<file path="src/rtl/instr_sequencer_if.sv">
// Signal bundle between the instruction sequencer and the instruction decoder / memory.
// The step_mode/step pair exists only when SINGLE_STEP_EN is defined.
interface instr_sequencer_if #(
  parameter int CNT_W = 16
);
  logic              run;
  logic [15:0]       instr_in;
  logic [15:0]       ir;
  logic              fe;
  logic              e1;
  logic              e2;
  logic              halted;
  logic [CNT_W-1:0]  instr_count;
`ifdef SINGLE_STEP_EN
  logic              step_mode;
  logic              step;

  modport master (
    input  run, instr_in, step_mode, step,
    output ir, fe, e1, e2, halted, instr_count
  );

  modport slave (
    output run, instr_in, step_mode, step,
    input  ir, fe, e1, e2, halted, instr_count
  );
`else
  modport master (
    input  run, instr_in,
    output ir, fe, e1, e2, halted, instr_count
  );

  modport slave (
    output run, instr_in,
    input  ir, fe, e1, e2, halted, instr_count
  );
`endif
endinterface

</file>
<file path="src/rtl/instr_sequencer.sv">
// Fetch/execute timing generator and instruction register feeding the decoder.
// Optional single-step support is compiled in with SINGLE_STEP_EN.
//
// state  | meaning
// HALT   | idle, waiting for run (or step); halted=1
// FETCH  | instruction memory word captured into ir; fe=1
// EXEC1  | first execute phase; decoder updates the PC; e1=1
// EXEC2  | second execute phase of memory-operand ops; e2=1
module instr_sequencer #(
  parameter bit AUTO_RUN = 1'b0,
  parameter int CNT_W    = 16
) (
  input  logic              clk,
  input  logic              reset,
  instr_sequencer_if.master bus
);

  typedef enum logic [1:0] {
    S_HALT  = 2'b00,
    S_FETCH = 2'b01,
    S_EXEC1 = 2'b10,
    S_EXEC2 = 2'b11
  } state_t;

  localparam state_t RST_STATE = AUTO_RUN ? S_FETCH : S_HALT;

  state_t             state_q, state_d;
  logic [15:0]        ir_q, ir_d;
  logic [CNT_W-1:0]   cnt_q, cnt_d;
  logic [4:0]         op;
  logic               two_phase;
  logic               go;
  state_t             retire_st;

  assign op = ir_q[15:11];

  // ADM 0001x, SBM 0011x, LDR 01110, LDA 110xx need a second execute cycle
  assign two_phase = (op[4:1] == 4'b0001) || (op[4:1] == 4'b0011) ||
                     (op == 5'b01110)     || (op[4:2] == 3'b110);

  always_comb begin
    go        = bus.run;
    retire_st = S_FETCH;
`ifdef SINGLE_STEP_EN
    go = bus.run | bus.step;
    if (bus.step_mode) retire_st = S_HALT;
`endif
  end

  always_comb begin
    state_d = state_q;
    ir_d    = ir_q;
    cnt_d   = cnt_q;
    case (state_q)
      S_HALT: begin
        if (go) state_d = S_FETCH;
      end
      S_FETCH: begin
        ir_d    = bus.instr_in;
        state_d = S_EXEC1;
      end
      S_EXEC1: begin
        if (op == 5'b00000) begin
          state_d = S_HALT;
        end else if (two_phase) begin
          state_d = S_EXEC2;
        end else begin
          state_d = retire_st;
          cnt_d   = cnt_q + CNT_W'(1);
        end
      end
      S_EXEC2: begin
        state_d = retire_st;
        cnt_d   = cnt_q + CNT_W'(1);
      end
      default: state_d = RST_STATE;
    endcase
  end

  always_ff @(posedge clk or posedge reset) begin
    if (reset) begin
      state_q <= RST_STATE;
      ir_q    <= 16'h0000;
      cnt_q   <= '0;
    end else begin
      state_q <= state_d;
      ir_q    <= ir_d;
      cnt_q   <= cnt_d;
    end
  end

  // Decoded straight from the state register so reset drops e1/e2 immediately
  assign bus.fe          = (state_q == S_FETCH);
  assign bus.e1          = (state_q == S_EXEC1);
  assign bus.e2          = (state_q == S_EXEC2);
  assign bus.halted      = (state_q == S_HALT);
  assign bus.ir          = ir_q;
  assign bus.instr_count = cnt_q;

endmodule

</file>
<file path="src/flat_wrapper.sv">
// flat-port wrapper written by rule: the top's interface ports become plain ports
module instr_sequencer_flat 
#(
  parameter bit AUTO_RUN = 1'b0,
  parameter int CNT_W    = 16
)
  (clk, reset, bus_run, bus_instr_in, bus_ir, bus_fe, bus_e1, bus_e2, bus_halted, bus_instr_count);
  instr_sequencer_if #(.CNT_W(CNT_W)) bus_i ();
  input  logic clk;
  input  logic reset;
  input wire logic [$bits(bus_i.run)-1:0] bus_run;
  input wire logic [$bits(bus_i.instr_in)-1:0] bus_instr_in;
  output wire logic [$bits(bus_i.ir)-1:0] bus_ir;
  output wire logic [$bits(bus_i.fe)-1:0] bus_fe;
  output wire logic [$bits(bus_i.e1)-1:0] bus_e1;
  output wire logic [$bits(bus_i.e2)-1:0] bus_e2;
  output wire logic [$bits(bus_i.halted)-1:0] bus_halted;
  output wire logic [$bits(bus_i.instr_count)-1:0] bus_instr_count;
  assign bus_i.run = bus_run;
  assign bus_i.instr_in = bus_instr_in;
  assign bus_ir = bus_i.ir;
  assign bus_fe = bus_i.fe;
  assign bus_e1 = bus_i.e1;
  assign bus_e2 = bus_i.e2;
  assign bus_halted = bus_i.halted;
  assign bus_instr_count = bus_i.instr_count;
  instr_sequencer #(.AUTO_RUN(AUTO_RUN), .CNT_W(CNT_W)) u_core (.clk(clk), .reset(reset), .bus(bus_i));
endmodule
</file>
<file path="config.mk">
export PLATFORM = ihp-sg13g2
export DESIGN_NAME = instr_sequencer_flat
export DESIGN_NICKNAME = d
export VERILOG_FILES = /design/src/rtl/instr_sequencer_if.sv /design/src/rtl/instr_sequencer.sv /design/src/flat_wrapper.sv
export SDC_FILE = /design/constraint.sdc
export NUM_CORES = 1
export LEC_CHECK = 0
export BUFFER_PORTS_ARGS = -buffer_cell sg13g2_buf_4
export CORE_UTILIZATION = 54
export DETAILED_ROUTE_END_ITERATION = 16
export PLACE_DENSITY_LB_ADDON = 0.08
export SETUP_SLACK_MARGIN = 0.5
export SYNTH_ARGS = -nofsm -noshare
export SYNTH_HDL_FRONTEND = slang
export SYNTH_SLANG_ARGS = --single-unit
export TNS_END_PERCENT = 100
</file>
<file path="constraint.sdc">
create_clock -name clk -period 1.7 [get_ports clk]
set_input_delay 0.255 -clock clk [delete_from_list [all_inputs] [get_ports clk]]
set_output_delay 0.255 -clock clk [all_outputs]
set_load 0.01 [all_outputs]
</file>
== After elaboration in Yosys (flattened, before gate mapping) ==
Index checks and enable logic that the tools add are counted.
Cells by class
  reductions and logical operators: 7
  equality and inequality tests: 10
  muxes and demuxes: 7
  $add $sub $neg: 1
Operators with widths (count)
  16-bit 2-to-1 mux: 2
  16-bit case mux with 2 select lines: 1
  16-bit by 1-bit adder with 16-bit output, second input constant: 1
  2-bit case mux with 4 select lines: 1
  2-bit 2-to-1 mux: 3
  2-bit inequality test, second input constant: 3
  5-bit by 4-bit equality test with 1-bit output, second input constant: 1
  5-bit logical NOT: 1
  2-bit equality test, second input constant: 2
  4-bit by 1-bit equality test with 1-bit output, second input constant: 1
  4-bit by 2-bit equality test with 1-bit output, second input constant: 1
  3-bit equality test, second input constant: 1
  1-bit logical OR: 3
  3-bit AND reduction: 1
  2-bit by 1-bit equality test with 1-bit output, second input constant: 1
  2-bit logical NOT: 1
  2-bit nonzero test: 1
Word-level totals
  input port bits: 19
  output and inout bits: 36
  logic and storage cells: 28
  flip-flop bits (word level): 34

== Depth between registers and ports, before layout ==
Gate-level depths: netlist of run 1.
  depth in word-level cells: 7
  depth in mapped cells: 7
  depth with buffers taken out: 5

== Worst setup path after synthesis of run 1 ==
Ideal clock, no wire load.
  path type: reg-to-reg
  start point: register u_core.cnt_q[1], in the netlist u_core.bus.instr_count[1]
  end point: register u_core.cnt_q[12], in the netlist u_core.bus.instr_count[12]
  period minus slack after synthesis: 1.184 ns
  cell stages (with the launch flop): 8
  library setup time: 0.123 ns
  setup slack: 0.516 ns
  required time: 1.577 ns
  data arrival time: 1.060 ns
  path buffers: 2
  cells stage by stage: dfrbpq_1 and4_1 and2_1 buf_4 and4_1 buf_8 nand4_1 xnor2_1
On the way
  word-level cells in the longest chain between the ends: 4
Ends and longest elaborated chain
  start, declared: line instr_sequencer.sv:29  | logic [CNT_W-1:0] cnt_q, cnt_d;
  start signal, assigned: line instr_sequencer.sv:88  | cnt_q <= cnt_d;
  16-bit by 1-bit adder with 16-bit output *: line instr_sequencer.sv:69, instr_sequencer.sv:74
  16-bit 2-to-1 mux: line instr_sequencer.sv:65  | end else if (two_phase) begin
  16-bit 2-to-1 mux: line instr_sequencer.sv:63  | if (op == 5'b00000) begin
  16-bit case mux with 2 select lines *: line instr_sequencer.sv:54  | case (state_q)
Every way passes the cells marked *; elsewhere a longest branch is shown, timed or not. The select of a mux whose other input is x is not followed.
A chain may end at the register's enable or synchronous reset.

== Worst setup path after layout of run 1 ==
  start point: register u_core.ir_q[15], in the netlist u_core.bus.ir[15]
  end point: register u_core.cnt_q[3], in the netlist u_core.bus.instr_count[3]
On the way
  word-level cells in the longest chain between the ends: 6
  elaborated cells between the ends (all ways): 11
  classes of those cells: eq/ne (6); reduce/logical (5)
Ends and longest elaborated chain
  start, declared: line instr_sequencer.sv:28  | logic [15:0] ir_q, ir_d;
  start signal, assigned: line instr_sequencer.sv:87  | ir_q <= ir_d;
  4-bit by 1-bit equality test with 1-bit output or 4-bit by 2-bit equality test with 1-bit output (tied branches): line instr_sequencer.sv:38  | assign two_phase = (op[4:1] == 4'b0001) || (op[4:1] == 4'b0011) ||
  1-bit logical OR (2 in a row): line instr_sequencer.sv:38
  1-bit logical OR: line instr_sequencer.sv:39  | (op == 5'b01110) || (op[4:2] == 3'b110);
  2-bit inequality test (no line)
  3-bit AND reduction (no line) *
Every way passes the cells marked *; elsewhere a longest branch is shown, timed or not.

==> results_dict.tcl, run 1 <==
set metrics [dict create \
    grt_pass1_vias 1208 \
    clk_transition_reported_paths_ps 40 \
    avgSynthCellArea_sq_um 22.9 \
    use_metal2_pct 19.9 \
    ir_drop_uv 6300 \
    ant_nets 0 \
    worst_slew_pin_slew_ps 229 \
    crit_required_ps 1790 \
    power.total_mw 3.05 \
    r2r_start "u_core.bus.ir[15]" \
    syn_area_sq_mm 0.00266 \
    holdPathEnd "u_core.state_q[0]" \
    p_per_area_mw_per_mm2 828 \
    r2r_end "u_core.bus.instr_count[3]" \
    r2r_slack_ps 550 \
    grt_start_max_net_pins 9 \
    synth.top_cells.by_area "dfrbpq_1 (63%), mux2_1 (11%), xnor2_1 (8.2%)" \
    fin_cells 193 \
    post-route-period-util_pct 67.7 \
    num_rows 18 \
    cp-end-kind "register" \
    ioPinCount 55 \
    ys_warn_count 1 \
    diodes 0 \
    synth_area_leader_cell "dfrbpq_1" \
    grt_first_pass_wirelength_um 8190 \
    wl_metal2_um 3120 \
    critPathKind "register to register" \
    route.detailed.drc 0 \
    cts_htree_levels 3 \
    antenna_found_initial 0 \
    layout_commonest_cell "buf_4" \
    synthCells 116 \
    viasPerCell 5.79 \
    place_congestion 0.493 \
    period_minus_slack_ps 1150 \
    dr.pass1.iters 5 \
    fmax_mhz 869 \
    dr.first_iter.drc_count 37 \
    fillCellCount 187 \
    tap_cells 0 \
    ys_seq_area_share_pct 62.7 \
    use_metal3_pct 9.51 \
    max_slew_margin_pct 90.9 \
    p_leak_nw 97.7 \
    arrival_ps 1240 \
    min_path_type "primary input to register" \
    metal3_length_um 2030 \
    wire_per_inst_um 27.3 \
    clock_latency_ps 210 \
    grt_use_total_pct 7.03 \
    busiest_layer "Metal2" \
    r2r_cells 7 \
    fin_nets 208 \
    root_buffer "buf_4" \
    vias 1117 \
    critPathMaxFanout 8 \
    synth_seq_cells 34 \
    drv_cap 0 \
    synth.distinct_cells 23 \
    clockBufferDepth 2 \
    grtUsagemetal4_pct 0.0894 \
    start_kind "register" \
    wl_metal4_um 113 \
    syn_to_final_growth_pct 38.7 \
    initial_core_util_pct 56.1 \
    final_core_util_pct 77.8 \
    hold_depth 3 \
    die_area_sq_mm 0.0111 \
    grt_remaining_overflow 0 \
    final_hold_viol_count 0 \
    multi_input_area_sq_um 891 \
    report.final.setup_viol 0 \
    portBuffers 54 \
    synth_fp_nets 135 \
    dp.cells 174 \
    drive_gt1_share_pct 38.9 \
    fin_skew_ps 6.66 \
    seqCellArea_sq_mm 0.00168 \
    die_h_um 105 \
    fin_setup_tns_ps 0 \
    status "complete, no violations" \
    min-delay-start "bus_run" \
    slew_viol_final 0 \
    cts_sinks 34 \
    rsz0062_at_grt "true" \
    wirelength_um 5260 \
    numCtsBuffers 9 \
    cts_tree "done" \
    die_x_um 105 \
    dpl.hpwl_um 4150 \
    final_cell_mix "buf_4 (64), dfrbpq_1 (28), mux2_1 (16)" \
    drv_fanout 0 \
    synth.top_cell.area_share_pct 62.7 \
    core_area_sq_mm 0.00474 \
]
-- logic make-up (layout without fill, tap and decap cells) --
kind of cell | count (synthesis) | after routing | share of synthesized area (%)
AO/OA/AOI/OAI | 5 | 5 | 1.98
XOR/XNOR | 16 | 16 | 8.74
buffers and inverters | 11 | 88 | 3.89
flip-flops | 34 | 34 | 62.7
multiplexers | 16 | 16 | 10.9
AND/OR/NAND/NOR | 34 | 34 | 11.7
-- routing by layer --
| layer | vias to the layer above | share of wire [%] |
|---|---|---|
| Metal1 | 570 | - |
| Metal2 | 515 | 59 |
| Metal3 | 32 | 39 |
| Metal4 | 0 | 2.1 |
| Metal5 | - | 0 |
-- cells in the mapped netlist --
cell and n:
dfrbpq_1 34, mux2_1 16, xnor2_1 15, nand2_1 8
nand3_1 6, inv_1 5, nand4_1 5, nor2_1 5
and2_1 2, and3_1 2, and4_1 2, buf_1 2
buf_4 2, nand2b_1 2, o21ai_1 2, a21oi_1 1
a221oi_1 1, a22oi_1 1, buf_2 1, buf_8 1
nor3_1 1, or2_1 1, xor2_1 1
-- worst max path at each step --
stage,endpoint,cells after the start,slack (ps),start
floorplan,u_core.bus.instr_count[12],7,520,u_core.bus.instr_count[1]
global placement,u_core.bus.instr_count[3],6,370,u_core.bus.ir[15]
detailed placement,u_core.bus.instr_count[3],6,300,u_core.bus.ir[11]
CTS,u_core.bus.instr_count[12],5,500,u_core.bus.instr_count[3]
global route,u_core.bus.instr_count[3],7,440,u_core.bus.ir[15]
finish,u_core.bus.instr_count[3],7,550,u_core.bus.ir[15]
-- where the power goes --
| group | total [mW] | switching (mW) | internal (mW) |
|---|---|---|---|
| registers | 1.65 | 0.159 | 1.49 |
| logic | 1.00 | 0.382 | 0.622 |
| clock network | 0.396 | 0.192 | 0.204 |
-- registers in the layout (all words and copies together) (netlist names) --
| name | flops |
|---|---|
| u_core.bus.instr_count | 16 |
| u_core.bus.ir | 16 |
| u_core.state_q | 2 |
-- through the flow --
stage	hold slack [ps]	instance area [sq um]	setup slack, ps
after floorplan	286	2660	516
after global placement	273	3440	368
after detailed placement	288	3440	300
after CTS	220	3630	502
after global routing	207	3690	441
final	227	3690	550
-- worst max-delay path: stages, from the launching register on --
cell and delay (ps):
dfrbpq_2 200, or2_1 90, o21ai_1 80, a221oi_1 170, buf_2 130, buf_4 120
nand4_1 120, xnor2_1 120
-- layout make-up --
class,instances,share of cell area (%)
clock buffer,9,3.55
clock inverter,6,0.886
multi-input combinational,71,24.2
sequential,34,45.5
timing repair buffer,68,25.2
inverter,5,0.739
-- what timing repair did --
item	in CTS	in global routing
endpoints found under the setup margin	16	13
gates resized for setup	5	7
hold buffers	0	0
setup buffers	2	2
pin swaps	1	8
Power figures use the tool's default switching activity.
==> run 2: changes to the inputs <==
--- a/config.mk
+++ b/config.mk
@@ -6,7 +6,7 @@
 export NUM_CORES = 1
 export LEC_CHECK = 0
 export BUFFER_PORTS_ARGS = -buffer_cell sg13g2_buf_4
-export CORE_UTILIZATION = 54
+export CORE_UTILIZATION = 45
 export DETAILED_ROUTE_END_ITERATION = 16
 export PLACE_DENSITY_LB_ADDON = 0.08
 export SETUP_SLACK_MARGIN = 0.5
==> constraint.sdc (replaced) <==
create_clock -name clk -period 0.9 [get_ports clk]
set_input_delay 0.135 -clock clk [delete_from_list [all_inputs] [get_ports clk]]
set_output_delay 0.135 -clock clk [all_outputs]
set_load 0.01 [all_outputs]
==> run 2 against run 1 <==
The flow now finishes with violations (setup timing). Clock power is 110% higher. Sequential share of layout area is 11 points lower. Wire length is 44% higher. Sequential power is 95% higher. Worst hold slack worse by 130 ps. Design area is 36% higher. Core utilization is 13 points higher. Fmax is 0.37% higher. Largest power group is now combinational logic. Largest cell class is now buffers.
==> results_dict.tcl, run 2 (synthesized netlist as in run 1, its figures left out) <==
set metrics [dict create \
    design_area_sq_mm 0.00500 \
    initial_core_util_pct 48.5 \
    clockBufferDepth 2 \
    worstPathCellList "or2_1 -> o21ai_1 -> a221oi_1 -> buf_2 -> buf_8 -> buf_2 -> buf_8 -> nand2_2 -> xnor2_1" \
    vias 1424 \
    core_area_sq_mm 0.00548 \
    grt_start_max_net_pins 9 \
    die_x_um 112 \
    rsz0062_at_grt "true" \
    die_area_sq_mm 0.0125 \
    grt_remaining_overflow 0 \
    root_buffer "buf_4" \
    r2r_end "u_core.bus.instr_count[4]" \
    viasPerCell 5.33 \
    die_h_um 112 \
    grt_first_pass_wirelength_um 10700 \
    max_slew_margin_pct 92.5 \
    wirelength_um 7550 \
    swShare_pct 25.5 \
    critPathKind "register to register" \
    start_kind "register" \
    fmax_mhz 873 \
    dp.cells 208 \
    setup_slack_ps -246 \
    p_seq_share_pct 39.6 \
    grt_use_total_pct 8.20 \
    period_minus_slack_ps 1150 \
    holdPathEnd "u_core.bus.ir[5]" \
    ant_nets 0 \
    grt_pass1_vias 1518 \
    p_per_area_mw_per_mm2 1620 \
    post-route-period-util_pct 127 \
    portBuffers 54 \
    status "finished, violations left" \
    p_int_mw 6.05 \
    place_congestion 0.548 \
    clock_latency_ps 230 \
    min_path_type "primary input to register" \
    num_rows 19 \
    crit_required_ps 1000 \
    numCtsBuffers 9 \
    fin_skew_ps 12.6 \
    arrival_ps 1250 \
    fin_nets 281 \
    wire_per_inst_um 28.3 \
    worst_slew_pin_slew_ps 188 \
    max_stage_delay_ps 210 \
    cts_htree_levels 3 \
    drive_gt1_share_pct 53.9 \
    clk_transition_reported_paths_ps 50 \
    report.final.setup_viol 37 \
    r2r_start "u_core.bus.ir[15]" \
    final_hold_viol_count 0 \
    ir_drop_uv 14400 \
    r2r_slack_ps -250 \
    cp_slowest_cell "dfrbpq_2" \
    syn_to_final_growth_pct 88.3 \
    fin_cells 267 \
    antenna_found_initial 0 \
    final_cell_mix "buf_1 (51), buf_8 (51), buf_4 (31)" \
    ioPinCount 55 \
    fillCellCount 137 \
    final_core_util_pct 91.3 \
    tap_cells 0 \
    cts_tree "done" \
    drv_fanout 0 \
    p_switching_mw 2.07 \
    power_frac_comb_pct 50.2 \
    p_leak_nw 101 \
    critPathMaxFanout 8 \
    hold_depth 2 \
    route.detailed.drc 0 \
    min-delay-start "bus_instr_in[5]" \
    dr.first_iter.drc_count 115 \
    clkPwrFrac_pct 10.2 \
    violations "setup timing" \
    slew_viol_final 0 \
    drv_cap 0 \
    dpl.hpwl_um 4450 \
    cp-end-kind "register" \
    r2r_cells 9 \
    dr.pass1.iters 4 \
    cts_sinks 34 \
    dpl_cell_area_sq_mm 0.00378 \
    diodes 0 \
]
## run 2: what timing repair did
item / CTS / global route
hold buffers: 0 / 0
pin swaps: 16 / 7
setup buffers: 32 / 11
setup endpoints to repair: 78 / 70
resized for setup: 90 / 22
## run 2: final cells by class
| type | count | area [sq um] | area share (%) |
|---|---|---|---|
| inverters | 5 | 63.5 | 1.27 |
| clock inverters | 6 | 32.7 | 0.653 |
| repair buffers | 141 | 2120 | 42.4 |
| multi-input cells | 71 | 927 | 18.5 |
| flip-flops and latches | 34 | 1720 | 34.4 |
| clock buffers | 10 | 138 | 2.76 |
## run 2: layer usage
metal	global-route usage (%)	share of wire (%)	vias to the layer above	routed length [um]
Metal4	0.308	2.6	0	197
Metal1	-	-	719	-
Metal3	10.7	37	40	2760
Metal2	23.5	61	665	4590
Metal5	0	0	-	0
## run 2: per-stage QoR
step	worst slack [ps]	TNS (ps)	power (mW)	hold WS [ps]
after floorplan	-227	-1800	4.24	246
after global placement	-160	-1890	5.21	263
after detailed placement	-204	-2230	5.31	267
after CTS	-173	-2290	7.56	97.3
after global routing	-315	-7010	8.44	75.2
final	-246	-5170	8.11	93.0
## run 2: power groups by stage
stage / Combinational, mW / Clock, mW / Sequential, mW
after CTS: 3.61 / 0.779 / 3.16
final: 4.07 / 0.829 / 3.22
after global placement: 2.16 / 0 / 3.05
after floorplan: 1.04 / 0 / 3.20
after detailed placement: 2.23 / 0 / 3.08
after global routing: 4.28 / 0.906 / 3.25
## run 2: worst max-delay path by stage
stage | startpoint | endpoint | slack [ps]
2_1_floorplan | u_core.bus.instr_count[1] | u_core.bus.instr_count[12] | -230
3_3_place_gp | u_core.bus.ir[15] | u_core.bus.instr_count[12] | -160
3_5_place_dp | u_core.bus.ir[15] | u_core.bus.instr_count[12] | -200
4_1_cts | u_core.bus.ir[15] | u_core.bus.instr_count[3] | -170
5_1_grt | u_core.bus.ir[15] | u_core.bus.instr_count[4] | -310
6_report | u_core.bus.ir[15] | u_core.bus.instr_count[4] | -250
## run 2: worst max-delay path, delay by kind of cell, from the launching register on
kind | cells | cell delay, ps
buffers and inverters | 4 | 370
flip-flops | 1 | 210
AO/OA/AOI/OAI | 2 | 220
XOR/XNOR | 1 | 100
AND/OR/NAND/NOR | 2 | 130
==> run 3: changes to the inputs <==
--- a/config.mk
+++ b/config.mk
@@ -6,7 +6,9 @@
 export NUM_CORES = 1
 export LEC_CHECK = 0
 export BUFFER_PORTS_ARGS = -buffer_cell sg13g2_buf_4
-export CORE_UTILIZATION = 45
+export CELL_PAD_IN_SITES_DETAIL_PLACEMENT = 2
+export CELL_PAD_IN_SITES_GLOBAL_PLACEMENT = 2
+export CORE_UTILIZATION = 31
 export DETAILED_ROUTE_END_ITERATION = 16
 export PLACE_DENSITY_LB_ADDON = 0.08
 export SETUP_SLACK_MARGIN = 0.5
==> run 3 against run 2 <==
The run still ends with setup timing unresolved. Critical path depth is 2 lower. Wire length is 2.7% higher. Core utilization is 32 points lower. Clock skew is 5.9 ps lower. Via count is 2.7% lower. First-iteration DRC count is 49% lower. Die area is 30% higher. Non-clock buffer count is 1 higher. Clock power is 4.0% lower. Largest cell class unchanged. Highest routed layer unchanged.
==> results_dict.tcl, run 3 (synthesized netlist as in run 1, its figures left out) <==
set metrics [dict create \
    cts_htree_levels 3 \
    ir_drop_uv 12400 \
    dpl.hpwl_um 5090 \
    clock_latency_ps 220 \
    antenna_found_initial 0 \
    cts_tree "done" \
    viasPerCell 5.17 \
    dr.pass1.iters 4 \
    slew_viol_final 0 \
    root_buffer "buf_4" \
    cp_slowest_cell "dfrbpq_2" \
    critPathMaxFanout 8 \
    ioPinCount 55 \
    die_h_um 128 \
    cts_sinks 34 \
    metal3_length_um 2830 \
    fillCellCount 471 \
    grt_first_pass_wirelength_um 11200 \
    multi_input_area_sq_um 920 \
    drv_fanout 0 \
    p_per_area_mw_per_mm2 1570 \
    grt_remaining_overflow 0 \
    clk_transition_reported_paths_ps 40 \
    power.total_mw 7.72 \
    syn_to_final_growth_pct 85.1 \
    fin_skew_ps 6.74 \
    violations "setup timing" \
    design_area_sq_mm 0.00492 \
    p_leak_nw 267 \
    fin_nets 282 \
    portBuffers 54 \
    r2r_cells 7 \
    grt_use_total_pct 6.50 \
    route.detailed.drc 0 \
    worst_slew_pin_slew_ps 192 \
    wl_metal4_um 124 \
    rsz0062_at_grt "true" \
    max_slew_margin_pct 92.4 \
    drv_cap 0 \
    wirelength_um 7760 \
    vias 1386 \
    seqCellArea_sq_mm 0.00171 \
    max_stage_delay_ps 210 \
    final_cell_mix "buf_1 (52), buf_8 (50), buf_4 (33)" \
    diodes 0 \
    post-route-period-util_pct 129 \
    initial_core_util_pct 31.8 \
    dpl_cell_area_sq_mm 0.00379 \
    critPathKind "register to register" \
    dr.first_iter.drc_count 59 \
    report.final.setup_viol 29 \
    grt_start_max_net_pins 9 \
    start_kind "register" \
    layout_commonest_cell "buf_1" \
    place_congestion 0.483 \
    grt_pass1_vias 1495 \
    tap_cells 0 \
    setup_slack_ps -264 \
    final_hold_viol_count 0 \
    arrival_ps 1260 \
    drive_gt1_share_pct 51.9 \
    clockBufferDepth 2 \
    wl_metal2_um 4800 \
    wire_per_inst_um 29.0 \
    worstPathCellList "or2_1 -> o21ai_1 -> a221oi_1 -> buf_2 -> buf_8 -> nand4_1 -> xnor2_1" \
    min_path_type "primary input to register" \
    crit_required_ps 1000 \
    place_ws_ps -229 \
    period_minus_slack_ps 1160 \
    core_area_sq_mm 0.00836 \
    die_area_sq_mm 0.0163 \
    num_rows 24 \
    fmax_mhz 859 \
    cp-end-kind "register" \
    die_x_um 128 \
    ant_nets 0 \
    status "finished, violations left" \
    numCtsBuffers 9 \
    hold_depth 3 \
]
## run 3: cell types whose count changed in the layout (fill, tap and decap cells not counted)
cell and change:
buf_4 +2, buf_2 +1, dfrbpq_2 -3, nand2_1 +2, buf_16 -2, buf_1 +1, inv_4 -1, dfrbpq_1 +3
inv_2 +1, nand2_2 -2, buf_8 -1
## run 3: final cells by class
type	instances	share of cell area (%)
clock buffer	10	2.80
clock inverter	6	0.664
inverter	5	1.22
multi-input combinational	71	18.7
sequential	34	34.9
timing repair buffer	142	41.7
## run 3: worst max-delay path, delay by kind of cell, from the launching register on
family / cells / cell delay (ps)
AOI/OAI and AO/OA: 2 / 250
and+or+nand+nor: 2 / 230
DFF: 1 / 210
xor gates and xnor gates: 1 / 120
buffers and inverters: 2 / 230
## run 3: layer usage
metal	up-vias	track usage [%]	share of wire (%)
Metal1	724	-	-
Metal2	652	18.6	62
Metal3	10	8.52	36
Metal4	0	0.147	1.6
Metal5	-	0	0
## run 3: final timing paths
kind / startpoint / endpoint / slack [ps]
min: bus_run / u_core.state_q[0] / 90
min reg2reg: u_core.bus.instr_count[9] / u_core.bus.instr_count[9] / 310
min in group asynchronous: reset / u_core.bus.instr_count[11] / 110
max in group asynchronous: reset / u_core.bus.instr_count[7] / 530
max: u_core.bus.ir[11] / u_core.bus.instr_count[3] / -260
max reg2reg: u_core.bus.ir[11] / u_core.bus.instr_count[3] / -260
## run 3: metrics by stage
| stage | TNS [ps] | std cells | util, % | hold slack, ps |
|---|---|---|---|---|
| floorplan | -1800 | 116 | - | 246 |
| global placement | -1840 | 205 | 45.4 | 269 |
| detailed placement | -2500 | 205 | 45.4 | 280 |
| CTS | -2560 | 257 | 56.3 | 79.6 |
| global route | -6370 | 268 | 58.8 | 69.7 |
| finish | -3960 | 268 | 58.8 | 91.5 |
## run 3: power by group
part           switching, mW  internal, mW  total, mW
clock network          0.397         0.399      0.796
registers              0.307          2.88       3.19
logic                   1.22          2.51       3.73
total                   1.92          5.79       7.72
## run 3: what timing repair did
action	CTS	global route
pin swaps	14	7
cloned	0	0
hold buffers	0	0
endpoints found under the setup margin	78	70
setup buffers	36	11
gates resized for setup	81	18
